[src/rtl/uart_port_ctrl.sv]
// uart_port_ctrl: MEM-side UART access sequencer on the shared Ram1 data bus.
// Ports: wr/rd/st requests in; rdata/done/busy out; bus own/oe/data; UART flags in; wrn/rdn out.
module uart_port_ctrl #(
  parameter int SETUP_CYCLES = 1,
  parameter int PULSE_CYCLES = 2
) (
  input  logic        clk,
  input  logic        rst,
  input  logic        wr_req_i,
  input  logic        rd_req_i,
  input  logic        st_req_i,
  input  logic [15:0] wdata_i,
  output logic [15:0] rdata_o,
  output logic        done_o,
  output logic        busy_o,
  output logic        bus_own_o,
  output logic        bus_oe_o,
  output logic [7:0]  bus_data_o,
  input  logic [7:0]  bus_data_i,
  input  logic        data_ready_i,
  input  logic        tbre_i,
  input  logic        tsre_i,
  output logic        wrn,
  output logic        rdn
);

  localparam int MAXC = (SETUP_CYCLES > PULSE_CYCLES)
                      ? SETUP_CYCLES : PULSE_CYCLES;
  localparam int CW = (MAXC > 1) ? $clog2(MAXC) : 1;
  localparam logic [CW-1:0] SETUP_LD = CW'(SETUP_CYCLES - 1);
  localparam logic [CW-1:0] PULSE_LD = CW'(PULSE_CYCLES - 1);

  typedef enum logic [3:0] {
    IDLE, WR_SETUP, WR_PULSE, WR_HOLD, WAIT_TBRE,
    WAIT_TSRE, RD_WAIT, RD_PULSE, DONE
  } state_e;

  state_e          state_q, state_d;
  logic [CW-1:0]   cnt_q, cnt_d;
  logic [7:0]      data_q, data_d;
  logic [15:0]     rdata_q, rdata_d;
  logic            own_q, own_d;
  logic            oe_q, oe_d;
  logic            wrn_q, wrn_d;
  logic            rdn_q, rdn_d;
  logic            done_q, done_d;
  logic            dr_m_q, tbre_m_q, tsre_m_q;
  logic            dr_s, tbre_s, tsre_s;
  logic            unused_hi;

  // Only the low byte goes out on the UART.
  assign unused_hi = ^wdata_i[15:8];

  always_ff @(posedge clk or negedge rst) begin
    if (!rst) begin
      dr_m_q   <= 1'b0;
      tbre_m_q <= 1'b0;
      tsre_m_q <= 1'b0;
      dr_s     <= 1'b0;
      tbre_s   <= 1'b0;
      tsre_s   <= 1'b0;
    end else begin
      dr_m_q   <= data_ready_i;
      tbre_m_q <= tbre_i;
      tsre_m_q <= tsre_i;
      dr_s     <= dr_m_q;
      tbre_s   <= tbre_m_q;
      tsre_s   <= tsre_m_q;
    end
  end

  always_comb begin
    state_d = state_q;
    cnt_d   = cnt_q;
    data_d  = data_q;
    rdata_d = rdata_q;
    unique case (state_q)
      IDLE: begin
        if (wr_req_i) begin
          state_d = WR_SETUP;
          cnt_d   = SETUP_LD;
          data_d  = wdata_i[7:0];
        end else if (rd_req_i) begin
          state_d = RD_WAIT;
        end else if (st_req_i) begin
          state_d = DONE;
          rdata_d = {14'b0, dr_s, tbre_s & tsre_s};
        end
      end
      WR_SETUP: begin
        if (cnt_q == '0) begin
          state_d = WR_PULSE;
          cnt_d   = PULSE_LD;
        end else begin
          cnt_d = cnt_q - 1'b1;
        end
      end
      WR_PULSE: begin
        if (cnt_q == '0) state_d = WR_HOLD;
        else             cnt_d   = cnt_q - 1'b1;
      end
      WR_HOLD:   state_d = WAIT_TBRE;
      WAIT_TBRE: if (tbre_s) state_d = WAIT_TSRE;
      WAIT_TSRE: if (tsre_s) state_d = DONE;
      RD_WAIT: begin
        if (dr_s) begin
          state_d = RD_PULSE;
          cnt_d   = PULSE_LD;
        end
      end
      RD_PULSE: begin
        if (cnt_q == '0) begin
          state_d = DONE;
          rdata_d = {8'h00, bus_data_i};
        end else begin
          cnt_d = cnt_q - 1'b1;
        end
      end
      DONE:    state_d = IDLE;
      default: state_d = IDLE;
    endcase
  end

  // Strobes and bus controls are decoded from the next state and
  // registered, so they change cleanly on the clock edge.
  always_comb begin
    own_d  = state_d inside {WR_SETUP, WR_PULSE, WR_HOLD, RD_PULSE};
    oe_d   = state_d inside {WR_SETUP, WR_PULSE, WR_HOLD};
    wrn_d  = state_d != WR_PULSE;
    rdn_d  = state_d != RD_PULSE;
    done_d = state_d == DONE;
  end

  always_ff @(posedge clk or negedge rst) begin
    if (!rst) begin
      state_q <= IDLE;
      cnt_q   <= '0;
      data_q  <= '0;
      rdata_q <= '0;
      own_q   <= 1'b0;
      oe_q    <= 1'b0;
      wrn_q   <= 1'b1;
      rdn_q   <= 1'b1;
      done_q  <= 1'b0;
    end else begin
      state_q <= state_d;
      cnt_q   <= cnt_d;
      data_q  <= data_d;
      rdata_q <= rdata_d;
      own_q   <= own_d;
      oe_q    <= oe_d;
      wrn_q   <= wrn_d;
      rdn_q   <= rdn_d;
      done_q  <= done_d;
    end
  end

  assign busy_o = (state_q == IDLE) ? (wr_req_i | rd_req_i)
                                    : (state_q != DONE);
  assign rdata_o    = rdata_q;
  assign done_o     = done_q;
  assign bus_own_o  = own_q;
  assign bus_oe_o   = oe_q;
  assign bus_data_o = data_q;
  assign wrn        = wrn_q;
  assign rdn        = rdn_q;

endmodule

[config.mk]
export PLATFORM = asap7
export DESIGN_NAME = uart_port_ctrl
export DESIGN_NICKNAME = d
export VERILOG_FILES = /design/src/rtl/uart_port_ctrl.sv
export SDC_FILE = /design/constraint.sdc
export NUM_CORES = 1
export LEC_CHECK = 0
export CORE_MARGIN = 1.5
export CORE_UTILIZATION = 40
export CORNER = TC
export CTS_CLUSTER_SIZE = 10
export DETAILED_ROUTE_END_ITERATION = 12
export DONT_BUFFER_PORTS = 1
export HOLD_SLACK_MARGIN = 12.0
export PLACE_DENSITY_LB_ADDON = 0.3
export SYNTH_ARGS = -nofsm -noshare
export SYNTH_HDL_FRONTEND = slang
export SYNTH_SLANG_ARGS = --single-unit
[constraint.sdc]
# times in ps, capacitances in fF
create_clock -name clk -period 340 [get_ports clk]
set_input_delay 68 -clock clk [delete_from_list [all_inputs] [get_ports clk]]
set_output_delay 68 -clock clk [all_outputs]
set_load 0.5 [all_outputs]
==> summary.txt, run 1 <==
Global routing
  – M3 usage: 8.33%
  – GR Util All Layers: 4.91%
  – First-pass GRT wire length: 686 um
  – Largest net degree at the start of global routing: 32
  – M4 track demand over resource: 3.83%
  – Grt peak-use layer: M2
  – GRT overflow: 0
  – Via count of the first global-routing pass: 1,369
  – Routing usage on M2: 10.4%

Final layout
  – Multi-input gate area: 7.71 um^2
  – Number of antenna repair diodes: 0
  – Share of layout cells above drive strength 1: 16.7%
  – FF+latch area: 11.8 um^2
  – Fillers: 286
  – Nets: 230
  – Util after Layout: 47.3%
  – Area grow syn2layout: 14.2%

Timing
  – Final setup fails: 0
  – Hold_ws: 18.9 ps
  – Final min period: 297 ps
  – Highest clock rate: 3370 MHz
  – Final Hold Fails: 0
  – Skew final: 4.32 ps
  – Setup TNS: 0 ps
  – RSZ-0062 raised after global routing: false
  – Slew headroom: 56.9%
  – Final Cycle Share: 87.2%
  – PnR worst setup slack: 43.4 ps
  – Slew Limit Fails: 0
  – Worst-margin pin slew: 138 ps

Worst setup path
  – CP Data Required Time: 385 ps
  – Family with the most delay on the worst path: simple AND/OR/NAND/NOR gates
  – Slowest stage cell, crit path: DFFASRHQNx1
  – CP max stage delay: 85 ps
  – CP Launch Point: state_q[1]$_DFF_PN0_
  – Critical Path AT: 342 ps
  – CP Launch Type: flip-flop
  – Worst Setup End Kind: flip-flop
  – Critical path, cell by cell: INVx1 -> AND5x1 -> NOR2x1 -> OA211x2 -> OA21x2 -> OR2x2
  – CP Max Fanout: 8
  – Crit path kind: reg -> reg
  – Reg-to-reg critical path startpoint: state_q[1]$_DFF_PN0_
  – Buf/Inv on CP: 1

Die
  – Die W: 10.5 um
  – Die Ht: 10.5 um
  – Total die area: 111 um^2
  – Site row count: 27
  – # IOs: 62
  – Core ar.: 54.7 um^2
  – Initial Utilization: 41.5%

Yosys
  – Unique masters post-synth: 30
  – #FFs+latches synth: 31
  – Syn avg cell area: 0.142 um^2
  – Dominant cells by area after synthesis: DFFASRHQNx1 52%, AO21x1 6.2%, INVx1 6.0%
  – Area share of the largest cell type after synthesis: 51.8%
  – Seq/Total Area, Yosys: 51.8%
  – Fraction of registers with async set/reset: 100%
  – Prevailing post-synth register cell: DFFASRHQNx1
  – Synthesis warning total: 1
  – Cell taking the most area after synthesis: DFFASRHQNx1
  – Synth top cells by count: 31 x DFFASRHQNx1, 31 x INVx1, 16 x AO21x1
  – Synthesized cell area: 22.7 um^2
  – Post-Syn Instances: 160

Placement
  – Dpl hpwl: 338 um
  – Port buffer count: 0
  – Dpl ws: 47.1 ps
  – Routability cong.: 0.561

Clocking
  – TritonCTS clock tree: built
  – CTS H-tree lvls: 2
  – CTS Buf Count: 5
  – Clk buf depth: 2
  – CTS resizes: 0
  – CTS Sinks: 31
  – Clock latency at the later pin of the worst-skew pair: 49 ps
  – Clock-pin slew on the worst setup and hold paths: 29 ps
  – Clk root buf: BUFx2
  – Post-CTS setup buffer count: 0

Pwr
  – Pwr dens: 17,700 nW/um^2
  – Peak VDD IR: 3.05 mV
  – Leak pwr: 14.4 nW
  – PnR Total Power: 0.000459 W

Detailed routing
  – Wire per inst: 1.75 um
  – Detail-routed via count per cell: 5.96
  – DRC Markers: 0
  – ANT nets after route: 0
  – DR iter-0 viols: 36
  – First-pass DRT Iterations: 4
  – Routed WL: 442 um
  – Vias: 1,503

Hold path
  – Hold_sp: wdata_i[0]
  – Hold Crit Class: in -> reg

Status
  – Status: complete, no violations

Flow run
  – # Max-Cap Violations: 0
layout by cell type, fill, tap and decap left out:
cell | Yosys | routed
AO22x1 | 6 | 6
OA21x2 | 7 | 7
AO21x1 | 16 | 16
BUFx2 | 10 | 12
AND3x1 | 13 | 13
TIELOx1 | 1 | 8
OR2x2 | 1 | 1
OAI21x1 | 2 | 2
OR5x1 | 1 | 1
OR3x1 | 3 | 3
AO221x1 | 1 | 1
NOR2x1 | 4 | 4
AO33x2 | 1 | 1
AOI211x1 | 2 | 2
NAND2x1 | 7 | 7
NAND3x1 | 1 | 1
AOI22x1 | 1 | 1
AND5x1 | 1 | 1
TIEHIx1 | 1 | 31
OR4x1 | 1 | 1
AND4x1 | 3 | 3
BUFx3 | 4 | 5
AND3x2 | 1 | 1
OA211x2 | 1 | 1
INVx2 | 2 | 2
BUFx8 | 0 | 1
INVx1 | 31 | 31
AO32x1 | 2 | 2
DFFASRHQNx1 | 31 | 31
AND2x2 | 1 | 1
BUFx10 | 0 | 1
worst reg2reg max path, stage delays in order, from the launching register on:
cell and delay [ps]:
DFFASRHQNx1 85, INVx1 37, AND5x1 64, NOR2x1 24, OA211x2 39, OA21x2 20
OR2x2 23
path summary, 6_finish.rpt:
kind,end,slack (ps),cells past startpoint
min in group asynchronous,rdata_o[2]$_DFFE_PN0P_,39,1
setup / recovery,bus_own_o$_DFF_PN0_,43,6
max in group asynchronous,wrn$_DFF_PN1_,237,1
hold / removal,bus_data_o[0]$_DFFE_PN0P_,19,1
setup reg to reg,bus_own_o$_DFF_PN0_,43,6
hold reg to reg,tbre_s$_DFF_PN0_,43,1
layer usage:
| metal | vias up | wire length [um] | share of wire, % |
|---|---|---|---|
| M3 | 103 | 189 | 43 |
| M2 | 822 | 168 | 38 |
| M4 | 26 | 64 | 14 |
| M5 | 0 | 21 | 4.8 |
| M6 | 0 | 0 | 0 |
| M1 | 552 | - | - |
| M7 | - | 0 | 0 |
stage by stage:
stage | area, um^2 | instances
after floorplan | 24.3 | 197
after global placement | 24.7 | 238
after detailed placement | 24.7 | 238
after CTS | 25.7 | 249
after global routing | 25.9 | 252
final | 25.9 | 252
what timing repair did:
action,CTS,global route
setup endpoints to repair,0,0
hold buffers,4,3
hold endpoints to repair,34,3
power breakdown:
group / switching (W) / internal, W / total, W
Sequential: 0.0000222 / 0.000153 / 0.000175
Combinational: 0.000111 / 0.000102 / 0.000214
Clock: 0.0000340 / 0.0000370 / 0.0000710
logic make-up after synthesis:
| kind of cell | synth area share [%] |
|---|---|
| AND/OR/NAND/NOR | 15.2 |
| buffers and inverters | 13.8 |
| AO/OA/AOI/OAI | 18.8 |
| flip-flops | 51.8 |
| other | 0.386 |
area by class of cell:
| class | count | area share (%) |
|---|---|---|
| sequential | 31 | 45.4 |
| tap | 54 | 6.08 |
| inverter | 33 | 5.68 |
| timing repair buffer | 12 | 3.66 |
| multi-input combinational | 76 | 29.8 |
| clock buffer | 7 | 2.87 |
| tie | 39 | 6.58 |
No activity file was read; power rests on OpenSTA's default activity.
==> inputs of run 2 (changes only) <==
--- a/config.mk
+++ b/config.mk
@@ -5,6 +5,8 @@
 export SDC_FILE = /design/constraint.sdc
 export NUM_CORES = 1
 export LEC_CHECK = 0
+export CELL_PAD_IN_SITES_DETAIL_PLACEMENT = 0
+export CELL_PAD_IN_SITES_GLOBAL_PLACEMENT = 1
 export CORE_MARGIN = 1.5
 export CORE_UTILIZATION = 40
 export CORNER = TC
==> run 2 against run 1 <==
  * Sequential share of layout area decreased by 0.076 points
  * Clock power is 3% higher
  * Utilization up 0.080 points
  * Non-clock buffer count unchanged
  * Setup slack better by 15 ps
  * Cell area is 0.17% higher
  * Combinational power about the same
==> summary.txt, run 2 (same netlist as run 1, synthesis figures left out) <==
Die
  – Core ar.: 54.7 um^2 (unchanged)
  – # IOs: 62 (unchanged)
  – Die Ht: 10.5 um (unchanged)
  – Die W: 10.5 um (unchanged)
  – Initial Utilization: 41.5% (unchanged)
  – Site row count: 27 (unchanged)
  – Total die area: 111 um^2 (unchanged)

Final layout
  – Fin cells: 253 (+0.40%)
  – Commonest cells after routing, fill and taps aside: 31 x INVx1, 31 x DFFASRHQNx1, 31 x TIEHIx1
  – Nets: 230 (unchanged)
  – Share of layout cells above drive strength 1: 17.1% (+0.42 points)
  – Area grow syn2layout: 14.4%
  – Number of antenna repair diodes: 0 (unchanged)
  – Finished Cell Area: 26.0 um^2 (+0.17%)

Detailed routing
  – Wire length on M2: 158 um (-6.0%)
  – Detail-routed via count per cell: 6.06 (+1.6%)
  – WL M3: 216 um (+14%)
  – Routed WL: 468 um (+5.9%)
  – Vias: 1,533 (+2.0%)
  – ANT nets after route: 0 (unchanged)
  – First-pass DRT Iterations: 2 (-2)
  – M4 wire len: 59 um (-7.8%)
  – DRC Markers: 0 (unchanged)
  – DR iter-0 viols: 44 (+22%)
  – Wire per inst: 1.85 um (+5.5%)

Worst setup path
  – Critical path, cell by cell: BUFx3 -> AND3x1 -> OA21x2 -> INVx1
  – Worst Setup End Kind: primary output
  – CP Launch Type: flip-flop
  – Critical Path AT: 213 ps (-128 ps)
  – CP max stage delay: 73 ps (-12 ps)
  – Crit path kind: reg -> out
  – CP Data Required Time: 272 ps (-113 ps)
  – CP Max Fanout: 9 (+1)
  – Slowest stage cell, crit path: DFFASRHQNx1

Clocking
  – Clk buf depth: 2 (unchanged)
  – Post-CTS setup buffer count: 0 (unchanged)
  – CTS resizes: 0 (unchanged)
  – CTS H-tree lvls: 2 (unchanged)
  – Hold_buf cts: 4 (unchanged)
  – TritonCTS clock tree: built
  – Clk root buf: BUFx2
  – Clock latency at the later pin of the worst-skew pair: 50 ps (about the same)
  – CTS Buf Count: 5 (unchanged)
  – CTS Sinks: 31 (unchanged)
  – Clock-pin slew on the worst setup and hold paths: 29 ps (about the same)

Pwr
  – Peak VDD IR: 3.27 mV (+7.2%)
  – Pwr dens: 17,800 nW/um^2 (+0.32%)
  – Internal power: 0.000292 W (about the same)
  – Sw Pwr: 0.000169 W (+1.2%)
  – Sw Share: 36.7% (+0.25 points)
  – PnR Total Power: 0.000461 W (+0.49%)
  – Clock power share: 15.8% (+0.3 points)
  – Leak pwr: 14.4 nW (unchanged)
  – Sequential share of power: 37.8% (-0.3 points)
  – Comb pwr share: 46.4% (about the same)

Global routing
  – First-pass GRT wire length: 730 um (+6.4%)
  – Grt peak-use layer: M3
  – Via count of the first global-routing pass: 1,501 (+9.6%)
  – Largest net degree at the start of global routing: 32 (unchanged)
  – M3 usage: 10.4% (+2.1 points)
  – Routing usage on M2: 9.61% (-0.82 points)
  – GRT overflow: 0 (unchanged)
  – GR Util All Layers: 5.21% (+0.30 points)
  – M4 track demand over resource: 3.21% (-0.62 points)

Timing
  – Final min period: 281 ps (-15.4 ps)
  – Slew Limit Fails: 0 (unchanged)
  – RSZ-0062 raised after global routing: false
  – PnR worst setup slack: 58.8 ps (+15.4 ps)
  – Skew final: 3.97 ps (-0.350 ps)
  – Setup TNS: 0 ps (unchanged)
  – Highest clock rate: 3560 MHz (+5.5%)
  – Final Hold Fails: 0 (unchanged)
  – Worst-margin pin slew: 134 ps (-3.60 ps)
  – Final setup fails: 0 (unchanged)
  – Final Cycle Share: 82.7% (-4.5 points)
  – Slew headroom: 58.0% (+1.1 points)

Placement
  – Placed insts: 238 (unchanged)
  – Dpl hpwl: 359 um (+6.2%)
  – Port buffer count: 0 (unchanged)
  – Placed Area: 24.7 um^2 (unchanged)
  – Dpl ws: 63.1 ps (+15.9 ps)
  – Routability cong.: 0.512 (-8.8%)

Status
  – Status: complete, no violations

Hold path
  – Hold Crit Class: in -> reg

Flow run
  – # Max-Cap Violations: 0 (unchanged)
==> run 2: cell count changes in the layout (fill, tap and decap cells not counted), sizes merged <==
cell  before  now
BUF       19   20
==> run 2: per-stage QoR <==
step / utilization [%] / hold WS [ps]
floorplan: - / 41.3
global placement: 45.1 / 47.1
detailed placement: 45.1 / 47.3
CTS: 47.0 / 13.2
global route: 47.4 / 13.5
finish: 47.4 / 17.8
==> run 2: worst max-delay path: cells and delay by family, from the launching register on <==
kind            cells  cell delay [ps]
compound gates      1               21
flops               1               73
buf+inv             2               41
simple gates        1               27
==> run 2: cell type report <==
cell class	instances	area [um^2]
tap	54	1.57
multi-input combinational	76	7.71
clock buffer	8	0.787
timing repair buffer	12	0.948
tie	39	1.71
fill	286	28.8
sequential	31	11.8
inverter	33	1.47
==> run 2: worst paths after layout <==
check / startpoint / end / slack (ps) / depth (start not counted)
min in group asynchronous: rst / dr_s$_DFF_PN0_ / 37 / 1
min: bus_data_i[7] / rdata_o[7]$_DFFE_PN0P_ / 18 / 1
max in group asynchronous: rst / wrn$_DFF_PN1_ / 237 / 1
min reg2reg: dr_m_q$_DFF_PN0_ / dr_s$_DFF_PN0_ / 45 / 1
max: state_q[2]$_DFF_PN0_ / busy_o / 59 / 4
max reg2reg: done_o$_DFF_PN0_ / rdata_o[1]$_DFFE_PN0P_ / 59 / 6
==> run 2: power by group through the flow <==
| stage | combinational (W) | clock, W | sequential (W) |
|---|---|---|---|
| CTS | 0.000215 | 0.0000730 | 0.000174 |
| floorplan | 0.000220 | 0 | 0.000169 |
| detailed placement | 0.000211 | 0 | 0.000177 |
| global route | 0.000225 | 0.0000769 | 0.000177 |
| finish | 0.000214 | 0.0000728 | 0.000174 |
| global placement | 0.000208 | 0 | 0.000177 |
==> run 2: per-layer routing <==
metal  up-vias  share of wire [%]
M7           -                  0
M6           0                  0
M5           0                7.1
M4          33                 13
M3         111                 46
M2         836                 34
M1         553                  -
==> inputs of run 3 (changes only) <==
--- a/config.mk
+++ b/config.mk
@@ -5,6 +5,7 @@
 export SDC_FILE = /design/constraint.sdc
 export NUM_CORES = 1
 export LEC_CHECK = 0
+export ABC_AREA = 1
 export CELL_PAD_IN_SITES_DETAIL_PLACEMENT = 0
 export CELL_PAD_IN_SITES_GLOBAL_PLACEMENT = 1
 export CORE_MARGIN = 1.5
==> constraint.sdc (replaced) <==
# times in ps, capacitances in fF
create_clock -name clk -period 290 [get_ports clk]
set_input_delay 58 -clock clk [delete_from_list [all_inputs] [get_ports clk]]
set_output_delay 58 -clock clk [all_outputs]
set_load 0.5 [all_outputs]
==> run 3 against run 2 <==
  * Total power grew 32%
  * Synthesized cell count is 6.9% higher
  * Combinational power is 43% higher
  * Non-clock buffer count is 14 higher
  * Wire length down 10%
  * Global-route usage is 0.51 points lower
  * Sequential share of layout area shrank 5.9 points
  * Critical path depth decreased by 1
  * First-iteration DRC count decreased by 20%
  * Hold slack gained 3.8 ps
  * Cell area rose by 15%
  * Area after synthesis increased by 7.8%
==> summary.txt, run 3 <==
Pwr
  – Leak pwr: 17.4 nW (+20%)
  – Peak VDD IR: 3.84 mV (+18%)
  – Pwr dens: 20,500 nW/um^2 (+15%)

Timing
  – RSZ-0062 raised after global routing: false
  – Final setup fails: 0 (unchanged)
  – Skew final: 5.02 ps (+1.05 ps)
  – Highest clock rate: 3600 MHz
  – Worst-margin pin slew: 136 ps (+2.14 ps)
  – Final min period: 278 ps
  – Final Hold Fails: 0 (unchanged)
  – Slew headroom: 57.4% (-0.67 points)
  – Slew Limit Fails: 0 (unchanged)
  – Final Cycle Share: 95.9%
  – Setup TNS: 0 ps (unchanged)

Final layout
  – Commonest cells after routing, fill and taps aside: 41 x INVx1, 31 x DFFASRHQNx1, 31 x TIEHIx1
  – Multi-input gate area: 9.83 um^2 (+27%)
  – Nets: 263 (+14%)
  – Fillers: 307 (+7.3%)
  – Area grow syn2layout: 21.9%
  – Commonest non-fill, non-tap cell in the layout: INVx1
  – FF+latch area: 11.8 um^2 (unchanged)
  – Number of antenna repair diodes: 0 (unchanged)
  – Share of layout cells above drive strength 1: 22.8% (+5.8 points)
  – Util after Layout: 50.7% (+3.3 points)

Die
  – Die Ht: 10.8 um (+2.7%)
  – Site row count: 28 (+3.7%)
  – Core ar.: 58.8 um^2 (+7.4%)
  – Initial Utilization: 41.6% (+0.16 points)
  – Total die area: 117 um^2 (+5.6%)
  – # IOs: 62 (unchanged)
  – Die W: 10.8 um (+2.7%)

Global routing
  – First-pass GRT wire length: 678 um (-7.1%)
  – GRT overflow: 0 (unchanged)
  – Via count of the first global-routing pass: 1,514 (+0.87%)
  – GR Util All Layers: 4.70% (-0.51 points)
  – Largest net degree at the start of global routing: 32 (unchanged)

Status
  – Status: complete, no violations

Worst setup path
  – Critical path, cell by cell: NAND2x1 -> BUFx3 -> OR3x1
  – Family with the most delay on the worst path: flip-flops
  – Crit path kind: reg -> out
  – CP max stage delay: 83 ps (+11 ps)
  – Worst Setup End Kind: primary output
  – CP Max Fanout: 5 (-4)
  – Worst path depth: 3 (-1)
  – Buf/Inv on CP: 1 (-1)
  – CP Data Required Time: 232 ps (-40 ps)
  – Termination of the worst setup path: busy_o
  – R2R Setup Slk: 13 ps (-46 ps)
  – Slowest stage cell, crit path: DFFASRHQNx1
  – CP Launch Point: state_q[0]$_DFF_PN0_
  – Worst R2R Path Depth: 7 (+1)
  – Reg-to-reg critical path startpoint: done_o$_DFF_PN0_
  – Worst r2r dst: wrn$_DFF_PN1_
  – Critical Path AT: 220 ps (+7 ps)
  – CP Launch Type: flip-flop

Yosys
  – Cell taking the most area after synthesis: DFFASRHQNx1
  – Area share of the largest cell type after synthesis: 48.0% (-3.8 points)
  – #FFs+latches synth: 31 (unchanged)
  – Largest family of logic cells by synthesized area: simple AND/OR/NAND/NOR gates
  – Adder-Cell Fraction of Synth Area: 0% (unchanged)
  – Prevailing post-synth register cell: DFFASRHQNx1
  – Fraction of registers with async set/reset: 100% (unchanged)
  – Syn avg cell area: 0.143 um^2 (+0.90%)
  – Synth top cells by count: 41 x INVx1, 31 x DFFASRHQNx1, 23 x NOR2x1
  – Simple-gate area share of the yosys netlist: 26.5% (+11 points)
  – Post-synthesis compound-gate area fraction: 13.6% (-5.2 points)
  – Xor-xnor portion of the synthesized cell area: 0% (unchanged)
  – Unique masters post-synth: 25 (-17%)
  – Synthesis warning total: 1 (unchanged)
  – Seq/Total Area, Yosys: 48.0% (-3.8 points)
  – Post-Syn Instances: 171 (+6.9%)
  – Count leader, synth: INVx1
  – Synthesized cell area: 24.5 um^2 (+7.8%)
  – Dominant cells by area after synthesis: DFFASRHQNx1 48%, NOR2x1 8.2%, INVx1 7.3%

Clocking
  – TritonCTS clock tree: built
  – Clk root buf: BUFx2
  – Clock-pin slew on the worst setup and hold paths: 29 ps (about the same)
  – CTS Buf Count: 5 (unchanged)
  – CTS resizes: 0 (unchanged)
  – Clk buf depth: 2 (unchanged)
  – Clock latency at the later pin of the worst-skew pair: 51 ps (about the same)
  – CTS H-tree lvls: 2 (unchanged)
  – CTS Sinks: 31 (unchanged)

Detailed routing
  – Routed WL: 420 um (-10%)
  – DR iter-0 viols: 35 (-20%)
  – Detail-routed via count per cell: 5.23 (-14%)
  – DRC Markers: 0 (unchanged)
  – Vias: 1,507 (-1.7%)
  – ANT nets after route: 0 (unchanged)
  – Wire per inst: 1.46 um (-21%)
  – First-pass DRT Iterations: 4 (+2)

Placement
  – Dpl hpwl: 337 um (-6.1%)
  – Port buffer count: 0 (unchanged)
  – Routability cong.: 0.537 (+5.0%)

Flow run
  – # Max-Cap Violations: 0 (unchanged)

Hold path
  – Hold Crit Class: in -> reg
  – Hold_sp: bus_data_i[2]
run 3: changes by cell type after synthesis, sizes merged, moves of 6 or more:
cell	previous run	this run
AND3	14	2
AO22	6	0
BUF	18	10
INV	33	44
NOR2	4	27
NOR3	0	6
OAI22	0	7
run 3: repair_timing:
item	in CTS	in global routing
endpoints found under the hold margin	48	0
setup endpoints to repair	0	1
setup buffers	0	1
hold buffers	21	0
run 3: area by class of cell:
class                      count  area share, %
sequential                    31           39.4
multi-input combinational     84           33.0
timing repair buffer          26           6.99
inverter                      44           6.70
tie                           39           5.72
tap                           56           5.48
clock buffer                   7           2.49
clock inverter                 1          0.244
run 3: worst reg2reg max path: cells and delay by family, from the launching register on:
family	cells	stage delay, ps
buf+inv	1	16
flops	1	86
simple gates	6	158
run 3: metal layers:
metal  vias to the layer above  track usage [%]  wire length, um
M3                          83             9.20              196
M2                         804             8.71              141
M5                           0             2.38               32
M7                           -                0                0
M4                          33             2.80               49
M6                           0                0                0
M1                         587                -                -
run 3: cell families after synthesis:
kind of cell,after synthesis
AO/OA/AOI/OAI,30
buffers and inverters,54
flip-flops,31
other,2
AND/OR/NAND/NOR,54
run 3: where the power goes:
| group | leakage, nW | total, W | switching [W] | internal, W |
|---|---|---|---|---|
| sequential | 5.30 | 0.000218 | 0.0000380 | 0.000180 |
| combinational | 11.1 | 0.000306 | 0.000188 | 0.000118 |
| clock | 0.964 | 0.0000870 | 0.0000423 | 0.0000447 |
run 3: worst min path at each step:
stage                                     end  depth (start not counted)
detailed placement              wrn$_DFF_PN1_                          0
global placement                wrn$_DFF_PN1_                          0
global route        bus_data_o[6]$_DFFE_PN0P_                          2
CTS                    rdata_o[3]$_DFFE_PN0P_                          3
finish                 rdata_o[2]$_DFFE_PN0P_                          3
floorplan                       rdn$_DFF_PN1_                          0
run 3: through the flow:
step / setup WS [ps] / power (W) / instance area (um^2) / hold WS [ps] / cells
6_report: 11.9 / 0.000611 / 29.8 / 21.6 / 288
5_1_grt: 1.16 / 0.000640 / 29.8 / 16.6 / 288
4_1_cts: 8.47 / 0.000612 / 29.7 / 19.1 / 287
3_5_place_dp: 8.76 / 0.000518 / 27.3 / 35.0 / 258
3_3_place_gp: 11.2 / 0.000514 / 27.3 / 37.1 / 258
2_1_floorplan: 16.6 / 0.000484 / 26.1 / 31.3 / 208
